**src/rtl/pwm_vsi_nch.sv**
```systemverilog
// pwm_vsi_nch - multi-leg edge-aligned PWM modulator for a voltage-source inverter.
//
// One up-counter is shared by all legs. It runs 0..P-1, where P is the
// shadowed period. Each leg compares its shadowed duty word against the
// counter and drives a complementary pair of gate commands.
//
// Ports
//   clk     in   system clock, rising edge
//   rst     in   asynchronous, active-high reset
//   en      in   run enable (low = modulator stopped, shadows follow inputs)
//   period  in   CW     carrier period in clk cycles
//   d       in   N_CH*CW packed duty words, leg i at [i*CW +: CW]
//   dead    in   DTW    dead time in clk cycles
//   S_hi    out  N_CH   registered high-side gate commands
//   S_lo    out  N_CH   registered low-side gate commands
//   sync    out  1      registered pulse for the counter==0 cycle
//
// Build option
//   PWM_VSI_DEADTIME_EN  when defined, dead-time insertion is built in.
//                        When undefined, the dead port is ignored.
module pwm_vsi_nch #(
    parameter int N_CH = 3,
    parameter int CW   = 10,
    parameter int DTW  = 4
) (
    input  logic                 clk,
    input  logic                 rst,
    input  logic                 en,
    input  logic [CW-1:0]        period,
    input  logic [N_CH*CW-1:0]   d,
    input  logic [DTW-1:0]       dead,
    output logic [N_CH-1:0]      S_hi,
    output logic [N_CH-1:0]      S_lo,
    output logic                 sync
);

    logic [CW-1:0]      r_cnt_p0;
    logic [CW-1:0]      r_per_sh;
    logic [N_CH*CW-1:0] r_d_sh;
    logic [N_CH-1:0]    r_s_hi_p1;
    logic [N_CH-1:0]    r_s_lo_p1;
    logic               r_sync_p1;

    logic               w_run;
    logic               w_act;
    logic               w_wrap;
    logic               w_load;
    logic [N_CH-1:0]    w_ref_p0;

    // A period below 2 stalls the modulator: counter parked, legs off.
    assign w_run  = (r_per_sh >= CW'(2));
    assign w_act  = en & w_run;
    assign w_wrap = (r_cnt_p0 == (r_per_sh - CW'(1)));
    // While stalled or stopped, the shadows keep tracking the inputs so a
    // usable period is picked up without needing an en toggle.
    assign w_load = ~w_act | w_wrap;

    // ---- stage p0: carrier counter, shadow registers, references ----
    always_ff @(posedge clk or posedge rst) begin
        if (rst) begin
            r_cnt_p0 <= '0;
        end else if (~w_act | w_wrap) begin
            r_cnt_p0 <= '0;
        end else begin
            r_cnt_p0 <= r_cnt_p0 + CW'(1);
        end
    end

    always_ff @(posedge clk or posedge rst) begin
        if (rst) begin
            r_per_sh <= '0;
            r_d_sh   <= '0;
        end else if (w_load) begin
            r_per_sh <= period;
            r_d_sh   <= d;
        end
    end

    always_comb begin
        w_ref_p0 = '0;
        for (int i = 0; i < N_CH; i++) begin
            w_ref_p0[i] = w_run & (r_d_sh[i*CW +: CW] > r_cnt_p0);
        end
    end

    // ---- stage p1: registered gate commands and sync ----
    always_ff @(posedge clk or posedge rst) begin
        if (rst) begin
            r_sync_p1 <= 1'b0;
        end else begin
            r_sync_p1 <= w_act & (r_cnt_p0 == '0);
        end
    end

`ifdef PWM_VSI_DEADTIME_EN
    // Run-length counter per leg: how many consecutive cycles the reference
    // has held its present value, saturating at 2**DTW so that it can always
    // exceed the largest dead time.
    localparam int              KW    = DTW + 1;
    localparam logic [KW-1:0]   K_SAT = KW'(1) << DTW;

    logic [DTW-1:0]  r_dead_sh;
    logic [N_CH-1:0] r_ref_prev_p1;
    logic [KW-1:0]   r_run_p1 [N_CH];
    logic [KW-1:0]   w_run_nxt [N_CH];
    logic [N_CH-1:0] w_on;

    function automatic logic [KW-1:0] f_sat_inc(input logic [KW-1:0] v);
        if (v == K_SAT) begin
            return v;
        end
        return v + KW'(1);
    endfunction

    always_ff @(posedge clk or posedge rst) begin
        if (rst) begin
            r_dead_sh <= '0;
        end else if (w_load) begin
            r_dead_sh <= dead;
        end
    end

    // An edge restarts the run at 1; a leg's output may assert only once the
    // run is longer than the dead time, so dead=0 gives no gap at all.
    always_comb begin
        w_on = '0;
        for (int i = 0; i < N_CH; i++) begin
            if (w_ref_p0[i] != r_ref_prev_p1[i]) begin
                w_run_nxt[i] = KW'(1);
            end else begin
                w_run_nxt[i] = f_sat_inc(r_run_p1[i]);
            end
            w_on[i] = (w_run_nxt[i] > {1'b0, r_dead_sh});
        end
    end

    // Clearing prev/run to zero makes the first active cycle look like a
    // fresh edge, so both outputs start low after enable or reset.
    always_ff @(posedge clk or posedge rst) begin
        if (rst) begin
            r_ref_prev_p1 <= '0;
            r_s_hi_p1     <= '0;
            r_s_lo_p1     <= '0;
            for (int i = 0; i < N_CH; i++) begin
                r_run_p1[i] <= '0;
            end
        end else if (~w_act) begin
            r_ref_prev_p1 <= '0;
            r_s_hi_p1     <= '0;
            r_s_lo_p1     <= '0;
            for (int i = 0; i < N_CH; i++) begin
                r_run_p1[i] <= '0;
            end
        end else begin
            r_ref_prev_p1 <= w_ref_p0;
            r_s_hi_p1     <= w_ref_p0 & w_on;
            r_s_lo_p1     <= ~w_ref_p0 & w_on;
            for (int i = 0; i < N_CH; i++) begin
                r_run_p1[i] <= w_run_nxt[i];
            end
        end
    end
`else
    logic w_unused_dead;
    assign w_unused_dead = ^dead;

    always_ff @(posedge clk or posedge rst) begin
        if (rst) begin
            r_s_hi_p1 <= '0;
            r_s_lo_p1 <= '0;
        end else if (~w_act) begin
            r_s_hi_p1 <= '0;
            r_s_lo_p1 <= '0;
        end else begin
            r_s_hi_p1 <= w_ref_p0;
            r_s_lo_p1 <= ~w_ref_p0;
        end
    end
`endif

    assign S_hi = r_s_hi_p1;
    assign S_lo = r_s_lo_p1;
    assign sync = r_sync_p1;

endmodule

```
**config.mk**
```make
export PLATFORM = asap7
export DESIGN_NAME = pwm_vsi_nch
export DESIGN_NICKNAME = d
export VERILOG_FILES = /design/src/rtl/pwm_vsi_nch.sv
export SDC_FILE = /design/constraint.sdc
export NUM_CORES = 1
export LEC_CHECK = 0
export BUFFER_PORTS_ARGS = -buffer_cell BUFx2_ASAP7_75t_R
export CAP_MARGIN = 20
export CORE_ASPECT_RATIO = 0.5
export CORE_UTILIZATION = 59
export CORNER = BC
export CTS_CLUSTER_SIZE = 24
export DETAILED_ROUTE_END_ITERATION = 8
export PLACE_DENSITY = 0.84
export SLEW_MARGIN = 20
export SYNTH_ARGS = -nofsm -noshare
export SYNTH_HDL_FRONTEND = slang
export SYNTH_SLANG_ARGS = --single-unit
```
**constraint.sdc**
```tcl
# times in ps, capacitances in fF
create_clock -name clk -period 315 [get_ports clk]
set_input_delay 31.5 -clock clk [delete_from_list [all_inputs] [get_ports clk]]
set_output_delay 31.5 -clock clk [all_outputs]
set_load 1 [all_outputs]
```
After elaboration in Yosys (flattened, before gate mapping)
Index checks and enable logic that the tools add are counted.
Cells by class
  $add $sub $neg: 2
  magnitude comparators: 4
  equal/unequal tests: 1
  muxes and demuxes: 3
  bitwise logic cells: 8
  reduce and logical (&&, ||, !) cells: 1
Operators with widths (count)
  $gt 10x10->1: 3
  $add 10x1->10 const B: 1
  $eq 10x10->1: 1
  $ge 10x2->1 const B: 1
  $logic_not 10->1: 1
  $mux 10: 1
  $sub 10x1->10 const B: 1
  $mux 3: 2
  $and 1x1->1: 5
  $not 3->3: 1
  $not 1->1: 1
  $or 1x1->1: 1
Word-level totals
  register bits after elaboration: 57
  input port bits: 47
  logic and storage cells: 25

Logic depth before layout (Yosys ltp)
Gate-level depths: netlist (run 1).
  word-level depth: 5
  gate-level depth with buffers: 8

Least setup slack after synthesis (run 1)
No wires, ideal clock.
  path kind: reg-to-reg
  start point: reg r_per_sh[5]
  end point: reg r_d_sh[0]
  arrival: 238.3 ps
  path slack: 62.0 ps
  stages on the path, launching flop included: 8
  path buffers: 1
  period minus slack after synthesis: 253.0 ps
  path through: DFFASRHQNx1 > AND4x2 > AND4x1 > XNOR2x2 > OR5x2 > OAI21x1 > BUFx6f > AO21x1
Between the ends
  longest elaborated chain between the ends: 4
  elaborated cells on any way between the ends: 6
  those cells by class: add/sub (1); order compare (1); eq/ne (1); bitwise (3)
RTL lines
  start: declaration: line 38  | logic [CW-1:0] r_per_sh;
  start signal: assignment: line 74  | r_per_sh <= period;
  parallel branches: the longest is 3 deep, another holds $sub 10x1->10
  $or 1x1->1 (*): line 56  | assign w_load = ~w_act | w_wrap;
  end signal: assignment: line 72  | r_d_sh <= '0;
  end signal: assignment: line 75  | r_d_sh <= d;
  end: declaration: line 39  | logic [N_CH*CW-1:0] r_d_sh;
Mark *: on every way between the ends.
A chain may end at the register's enable or synchronous reset.

Worst setup path in the final report (run 1)
  start point: reg r_per_sh[5]
  end point: reg r_cnt_p0[9]
Between the ends
  longest elaborated chain between the ends: 5
  elaborated cells on any way between the ends: 7
  those cells by class: add/sub (1); order compare (1); eq/ne (1); mux (1); bitwise (3)
RTL lines
  parallel branches: the longest is 3 deep, another holds $sub 10x1->10
  $or 1x1->1 (*): line 62  | end else if (~w_act | w_wrap) begin
  $mux 10 (*): line 62
  end signal: assignment: line 65  | r_cnt_p0 <= r_cnt_p0 + CW'(1);
  end: declaration: line 37  | logic [CW-1:0] r_cnt_p0;
Marks and branches as above.

==> flow_metrics.tcl, run 1 <==
set metrics [dict create \
    clock_tree.root_cell "BUFx4" \
    maxCapViolations 0 \
    worstMarginPinSlew_ps 145 \
    grt_max_degree 58 \
    fin_crit_ps 294 \
    p_per_area_mw_per_mm2 11400 \
    min_from "en" \
    p_leak_nw 32.0 \
    hold_path_class "in -> reg" \
    drtAntennaViolNets 0 \
    status "completed" \
    clkTransAtPathRegs_ps 15 \
    nets 562 \
    fmax_ghz 3.40 \
    critPathLaunchType "register" \
    syn-instance-count 372 \
    die-area_sq_um 133 \
    syn_avg_cell_area_sq_um 0.141 \
    rsz0062_at_grt "no" \
    post-route-util 0.743 \
    grt_pass1_wl_mm 1.77 \
    finalHoldViolCount 0 \
    holdPathStages 3 \
    cp_data_required_time_ps 357 \
    wl_per_cell_microns 1.88 \
    vias 4020 \
    r2r_start "r_per_sh[5]" \
    start_util 0.609 \
    clkSinkCount 57 \
    ys_ff_latch 57 \
    synth_cell_types 36 \
    h-tree-depth 3 \
    overflow 0 \
    critical_path_class "reg -> reg" \
    cts_resized 0 \
    routed_wl_mm 1.07 \
    crit_path_end_kind "register" \
    clkLatencyLatePin_ps 46 \
    row_count 24 \
    setup_tns_ps 0 \
    place_congestion 0.546 \
    worstReg2RegEnd "r_cnt_p0[9]" \
    initialDrtViolationCount 120 \
    cts_tree "done" \
    total_power_mw 0.729 \
    fin_crit_sh 0.933 \
    postCtsSetupBuffers 0 \
    portBuffers 49 \
    place_inst 512 \
    vias_per_cell 7.08 \
    final_cells 568 \
    die_h_microns 8.67 \
    drc 0 \
    areaGrowthSynthToFinish_pct 21.9 \
    dpl_worst_slack_ps 30.3 \
    hpwl_microns 740 \
    clockBufferDepth 2 \
    fillers 448 \
    layout_setup_ws_ps 21.1 \
    cts_made_buffers 9 \
    final_cell_area_sq_um 63.9 \
    ys_seq_area_frac 0.412 \
    setup_viol 0 \
    die_x_microns 15.3 \
    ios 54 \
    final_max_slew_viol_count 0 \
    drive_above_1_share 0.421 \
    multi_input_area_sq_um 25.7 \
    core-area_sq_um 86.1 \
    grt_pass1_vias 3823 \
    placed_area_sq_um 58.8 \
    ys.warnings.count 1 \
    worst_clock_skew_ps 2.91 \
    holdPathEnd "S_hi[0]" \
    reg2reg_slack_ps 21 \
    grt_usage 0.105 \
    fin_hold_ws_ps 3.47 \
    syn_area_sq_um 52.4 \
    worst_ir_drop_vdd_v 0.00298 \
    reg2regPathDepth 7 \
    critPathArrivalTime_ps 336 \
    cp_max_fo 33 \
    register_area_sq_um 21.6 \
    first_pass_iters 4 \
    diodes 0 \
    relSlewSlack 0.546 \
]
## registers in the layout, indices dropped and copies added (netlist names)
register,flops
r_cnt_p0,10
S_hi,3
r_d_sh,30
r_per_sh,10
S_lo,3
sync,1
## cells in the final DEF (no fill, tap or decap), types with 5 or more instances in the layout
cell	n
AOI22x1	6
BUFx3	14
DFFASRHQNx1	57
OR3x1	5
XOR2x2	5
AO22x1	9
AO21x1	44
BUFx2	90
NAND2x1	12
OA211x2	49
AND2x2	8
AND3x1	14
INVx1	58
XNOR2x2	20
BUFx4	9
TIEHIx1	57
AND4x1	11
## cells in the mapped netlist
master       count  area (sq um)
INVx1           58          2.54
DFFASRHQNx1     57          21.6
OA211x2         49          5.72
AO21x1          44          3.85
BUFx2           20          1.46
XNOR2x2         20          3.21
AND3x1          14          1.22
NAND2x1         12          1.05
AND4x1          11          1.12
AO22x1           9          1.18
AND2x2           8         0.700
AOI22x1          6         0.875
BUFx6f           5         0.729
OR3x1            5         0.437
XOR2x2           5         0.802
BUFx3            4         0.350
MAJx2            4         0.525
OA21x2           4         0.408
OAI21x1          4         0.467
OR2x2            4         0.350
AO221x1          3         0.437
AOI211x1         3         0.525
AOI21x1          3         0.350
NOR2x1           3         0.262
NOR3x1           3         0.481
OR4x1            3         0.306
NAND3x1          2         0.321
AND4x2           1         0.117
AND5x1           1         0.117
OA222x2          1         0.175
OA22x2           1         0.146
OAI22x1          1         0.146
OR5x1            1         0.117
OR5x2            1         0.131
TIEHIx1          1        0.0437
XNOR2x1          1         0.175
## routing by layer
layer | global-route usage | wire, microns | part of all wire
M2 | 0.240 | 372 | 0.35
M3 | 0.205 | 503 | 0.47
M4 | 0.0355 | 150 | 0.14
M5 | 0.0316 | 40 | 0.038
M6 | 0 | 0 | 0
M7 | 0 | 0 | 0
## cells by family after synthesis
logic type / after synthesis / share of synthesized area
compound gates: 128 / 0.272
simple gates: 69 / 0.128
flops: 57 / 0.412
fa+ha+maj: 4 / 0.0100
other cells: 1 / 0.000834
buf+inv: 87 / 0.0967
xor+xnor: 26 / 0.0798
## worst max-delay path: stages (launching register included)
cell,delay (ps)
DFFASRHQNx1,55
AND4x2,39
AND4x1,26
XNOR2x2,25
OR5x2,51
BUFx6f,24
OA21x2,35
AND2x2,20
## power by group
group / switching, mW / internal [mW] / leakage (nW)
combinational: 0.0956 / 0.110 / 23.8
sequential: 0.0206 / 0.232 / 6.42
clock: 0.0993 / 0.171 / 1.79
total: 0.215 / 0.513 / 32.0
## final cells by class
type	instances	share of cell area
clock buffers	16	0.0338
inverters	58	0.0397
multi-input cells	227	0.402
flip-flops and latches	57	0.338
well taps	48	0.0219
tie cells	57	0.0390
repair buffers	105	0.125
## worst max-delay path by stage
stage                   to         from  depth (start not counted)
2_1_floorplan    r_d_sh[0]  r_per_sh[5]                          7
3_3_place_gp    r_d_sh[14]  r_per_sh[5]                          7
3_5_place_dp    r_d_sh[14]  r_per_sh[5]                          7
4_1_cts          r_d_sh[7]  r_per_sh[5]                          7
5_1_grt        r_cnt_p0[1]  r_per_sh[2]                          7
6_report       r_cnt_p0[9]  r_per_sh[5]                          7
## what timing repair did
| action | CTS | global route |
|---|---|---|
| hold buffers | 40 | 0 |
| endpoints found under the setup margin | 0 | 0 |
| hold endpoints to repair | 40 | 0 |
Note: power is estimated with default switching activity, not from simulation.
==> inputs of run 2 (changes only) <==
Settings changed: PLACE_DENSITY 0.84 to 0.83.
==> run 2 against run 1 <==
  * Register-to-register slack improved by 21 ps
  * Power fell by 0.65%
  * Final cell count stayed put
  * Clock power is 1% lower
  * Fmax up 7.7%
  * Final area decreased by 0.16%
  * Combinational power is essentially flat
  * Setup slack improved by 21 ps
  * Via count is 0.77% lower
==> flow_metrics.tcl, run 2 (synthesis gave the netlist of run 1 again) <==
set metrics [dict create \
    regMostFlops "r_d_sh" \
    row_count 24 \
    post-route-util 0.741 \
    wl_per_cell_microns 1.83 \
    die_x_microns 15.3 \
    largestRegisters "r_d_sh: 30 flops, r_cnt_p0: 10 flops, r_per_sh: 10 flops" \
    fin_crit_ps 273 \
    place_congestion 0.570 \
    layout_setup_ws_ps 42.1 \
    critPathArrivalTime_ps 314 \
    worstMarginPinSlew_ps 149 \
    start_util 0.609 \
    cp_max_fo 22 \
    pwr-share-clk 0.367 \
    cts_tree "done" \
    cts_resized 0 \
    ios 54 \
    first_pass_iters 4 \
    grt_pass1_vias 3682 \
    cp_data_required_time_ps 356 \
    initialDrtViolationCount 82 \
    critPathLaunchType "register" \
    final_cells 568 \
    clkLatencyLatePin_ps 46 \
    finalHoldViolCount 0 \
    dpl_worst_slack_ps 47.5 \
    fmax_ghz 3.66 \
    grt_pass1_wl_mm 1.70 \
    areaGrowthSynthToFinish_pct 21.7 \
    die_h_microns 8.67 \
    portBuffers 49 \
    crit_path_end_kind "register" \
    overflow 0 \
    fin_crit_sh 0.866 \
    register_area_sq_um 21.6 \
    hold_path_class "in -> reg" \
    multi_input_area_sq_um 25.7 \
    grt_max_degree 36 \
    status "completed" \
    relSlewSlack 0.535 \
    p_leak_nw 31.6 \
    largest_reg_flops 30 \
    p_per_area_mw_per_mm2 11300 \
    routed_wl_mm 1.04 \
    clockBufferDepth 2 \
    h-tree-depth 3 \
    clkTransAtPathRegs_ps 15 \
    worst_clock_skew_ps 2.77 \
    setup_tns_ps 0 \
    power.switching_mw 0.213 \
    vias_per_cell 7.02 \
    critical_path_class "reg -> reg" \
    final_common_cell "BUFx2" \
    drive_above_1_share 0.421 \
    postCtsSetupBuffers 0 \
    cts_made_buffers 9 \
    place_inst 512 \
    vias 3989 \
    setup_viol 0 \
    pwr-share-comb 0.283 \
    internal_power_mw 0.511 \
    diodes 0 \
    layout_common_cells "91 x BUFx2, 58 x INVx1, 57 x DFFASRHQNx1, 57 x TIEHIx1, 49 x OA211x2" \
    grt_usage 0.101 \
    reg2reg_slack_ps 42 \
    rsz0062_at_grt "no" \
    worst_ir_drop_vdd_v 0.00289 \
    die-area_sq_um 133 \
    pwr-share-seq 0.350 \
    final_max_slew_viol_count 0 \
    clock_tree.root_cell "BUFx4" \
    nets 562 \
    clkSinkCount 57 \
    hpwl_microns 740 \
    drtAntennaViolNets 0 \
    switching_share 0.295 \
    core-area_sq_um 86.1 \
    drc 0 \
    maxCapViolations 0 \
    fillers 428 \
]
-- run 2: critical path: stages, from the launching register on --
cell and delay (ps):
DFFASRHQNx1 52, AND4x2 40, AND4x1 26, XNOR2x2 25, OR5x2 42, BUFx3 26, OA211x2 32, AO21x1 16
-- run 2: cell type report --
class | count | share of cell area
sequential | 57 | 0.339
inverter | 58 | 0.0398
tap | 48 | 0.0219
multi-input combinational | 227 | 0.403
tie | 57 | 0.0391
timing repair buffer | 105 | 0.125
clock buffer | 16 | 0.0331
-- run 2: what timing repair did --
action / CTS / global route
endpoints found under the setup margin: 0 / 0
hold buffers: 40 / 0
hold endpoints to repair: 40 / 0
-- run 2: worst paths after layout --
| check | start | end | depth (start not counted) |
|---|---|---|---|
| worst min register to register | r_d_sh[25] | S_hi[2] | 3 |
| min in group asynchronous | rst | r_per_sh[4] | 2 |
| worst max-delay path | r_per_sh[2] | r_d_sh[22] | 7 |
| worst min-delay path | en | S_hi[0] | 3 |
| worst max register to register | r_per_sh[2] | r_d_sh[22] | 7 |
| max in group asynchronous | rst | r_d_sh[14] | 3 |
-- run 2: through the flow --
step	hold slack, ps	power (mW)	instance area (sq um)
final	3.16	0.724	63.8
after global routing	2.92	0.744	63.8
after CTS	2.73	0.724	63.8
after detailed placement	46.3	0.450	58.8
after floorplan	34.4	0.423	54.9
after global placement	46.2	0.448	58.8
-- run 2: power by group through the flow --
stage               clock network [mW]  registers [mW]  logic (mW)
floorplan                            0           0.255       0.168
global placement                     0           0.258       0.191
detailed placement                   0           0.258       0.192
CTS                              0.267           0.253       0.204
global route                     0.276           0.255       0.213
finish                           0.266           0.253       0.205
-- run 2: per-layer routing --
metal  wire (microns)  GRT usage  part of all wire  vias to the layer above
M4                137     0.0334              0.13                       45
M6                  0          0                 0                        0
M3                480      0.189              0.46                      283
M2                375      0.238              0.36                     2130
M7                  0          0                 0                        -
M1                  -          -                 -                     1531
M5                 47     0.0373             0.045                        0
==> inputs of run 3 (changes only) <==
Settings changed: PLACE_DENSITY 0.83 to 0.94.
==> run 3 against run 2 <==
  * Combinational power about the same
  * Flip-flop and latch count unchanged
  * Utilization increased by 0.29 points
  * Power increased by 0.83%
  * Setup slack got worse by 20 ps
  * Sequential power about the same
  * First-iteration DRC count increased by 16%
==> flow_metrics.tcl, run 3 (synthesis gave the netlist of run 1 again) <==
set metrics [dict create \
    setup_tns_ps 0 \
    cts_tree "done" \
    p_leak_nw 32.1 \
    final_common_cell "BUFx2" \
    initialDrtViolationCount 95 \
    clock_tree.root_cell "BUFx4" \
    cp_data_required_time_ps 357 \
    ios 54 \
    first_pass_iters 4 \
    h-tree-depth 3 \
    pwr-share-comb 0.283 \
    total_power_mw 0.730 \
    critPathArrivalTime_ps 335 \
    cp_max_fo 35 \
    internal_power_mw 0.514 \
    power.switching_mw 0.216 \
    die_h_microns 8.67 \
    critical_path_class "reg -> reg" \
    areaGrowthSynthToFinish_pct 22.2 \
    grt_pass1_vias 3882 \
    overflow 0 \
    layout_common_cells "90 x BUFx2, 58 x INVx1, 57 x DFFASRHQNx1, 57 x TIEHIx1, 49 x OA211x2" \
    grt_pass1_wl_mm 1.82 \
    die_x_microns 15.3 \
    place_congestion 0.560 \
    vias 4169 \
    die-area_sq_um 133 \
    largest_reg_flops 30 \
    drc 0 \
    regMostFlops "r_d_sh" \
    hpwl_microns 754 \
    row_count 24 \
    clkSinkCount 57 \
    crit_path_end_kind "register" \
    hold_path_class "in -> reg" \
    drive_above_1_share 0.422 \
    portBuffers 49 \
    largestRegisters "r_d_sh: 30 flops, r_cnt_p0: 10 flops, r_per_sh: 10 flops" \
    post-route-util 0.744 \
    rsz0062_at_grt "no" \
    nets 563 \
    relSlewSlack 0.517 \
    worst_clock_skew_ps 2.58 \
    worstMarginPinSlew_ps 155 \
    critPathLaunchType "register" \
    routed_wl_mm 1.11 \
    worst_ir_drop_vdd_v 0.00338 \
    finalHoldViolCount 0 \
    grt_max_degree 58 \
    clockBufferDepth 2 \
    core-area_sq_um 86.1 \
    place_inst 513 \
    clkLatencyLatePin_ps 46 \
    fillers 385 \
    pwr-share-seq 0.347 \
    pwr-share-clk 0.370 \
    drtAntennaViolNets 0 \
    vias_per_cell 7.33 \
    final_max_slew_viol_count 0 \
    fin_crit_ps 293 \
    fin_hold_ws_ps 4.02 \
    setup_viol 0 \
    start_util 0.609 \
    status "completed" \
    cts_made_buffers 9 \
    wl_per_cell_microns 1.95 \
    final_cells 569 \
    p_per_area_mw_per_mm2 11400 \
    clkTransAtPathRegs_ps 14 \
    maxCapViolations 0 \
    fin_crit_sh 0.929 \
    fmax_ghz 3.42 \
    grt_usage 0.107 \
    diodes 0 \
    switching_share 0.296 \
]
==> run 3: repair_timing <==
item | CTS | global route
hold buffers | 40 | 0
setup buffers | 0 | 0
gates resized for setup | 0 | 0
endpoints found under the hold margin | 40 | 0
==> run 3: worst max-delay path: stages (launching register included) <==
cell and delay, ps:
DFFASRHQNx1 53, AND4x2 41, AND4x1 26, XNOR2x2 25, OR5x2 49, BUFx6f 23, OA21x2 36, AND2x2 20
==> run 3: area by class of cell <==
| cell class | count | area, sq um | share of cell area |
|---|---|---|---|
| inverter | 58 | 2.54 | 0.0396 |
| tie | 57 | 2.49 | 0.0389 |
| multi-input combinational | 227 | 25.7 | 0.401 |
| timing repair buffer | 106 | 8.15 | 0.127 |
| sequential | 57 | 21.6 | 0.337 |
| clock buffer | 16 | 2.16 | 0.0337 |
| tap | 48 | 1.40 | 0.0218 |
==> run 3: worst paths after layout <==
kind | slack [ps] | from | to | depth (start not counted)
min reg2reg | 68 | r_d_sh[25] | S_hi[2] | 3
min | 4 | en | S_hi[1] | 3
max reg2reg | 22 | r_per_sh[2] | r_cnt_p0[1] | 7
min in group asynchronous | 14 | rst | r_per_sh[2] | 3
max | 22 | r_per_sh[2] | r_cnt_p0[1] | 7
max in group asynchronous | 257 | rst | r_cnt_p0[2] | 3
==> run 3: power by group through the flow <==
stage	Clock, mW	Combinational (mW)	Sequential, mW
CTS	0.270	0.204	0.254
finish	0.270	0.207	0.254
floorplan	0	0.168	0.255
global route	0.279	0.214	0.255
detailed placement	0	0.193	0.258
global placement	0	0.190	0.258
==> run 3: layer usage <==
layer | GRT usage | wire [microns] | vias up
M7 | 0 | 0 | -
M5 | 0.0335 | 41 | 2
M3 | 0.206 | 545 | 414
M2 | 0.240 | 338 | 2173
M6 | 0.000503 | 0 | 0
M1 | - | - | 1534
M4 | 0.0464 | 183 | 46
==> run 3: through the flow <==
step / setup WS (ps) / cell area [sq um]
floorplan: 62.0 / 54.9
global placement: 36.9 / 59.0
detailed placement: 36.6 / 59.0
CTS: 33.2 / 64.1
global route: 21.1 / 64.1
finish: 22.4 / 64.1
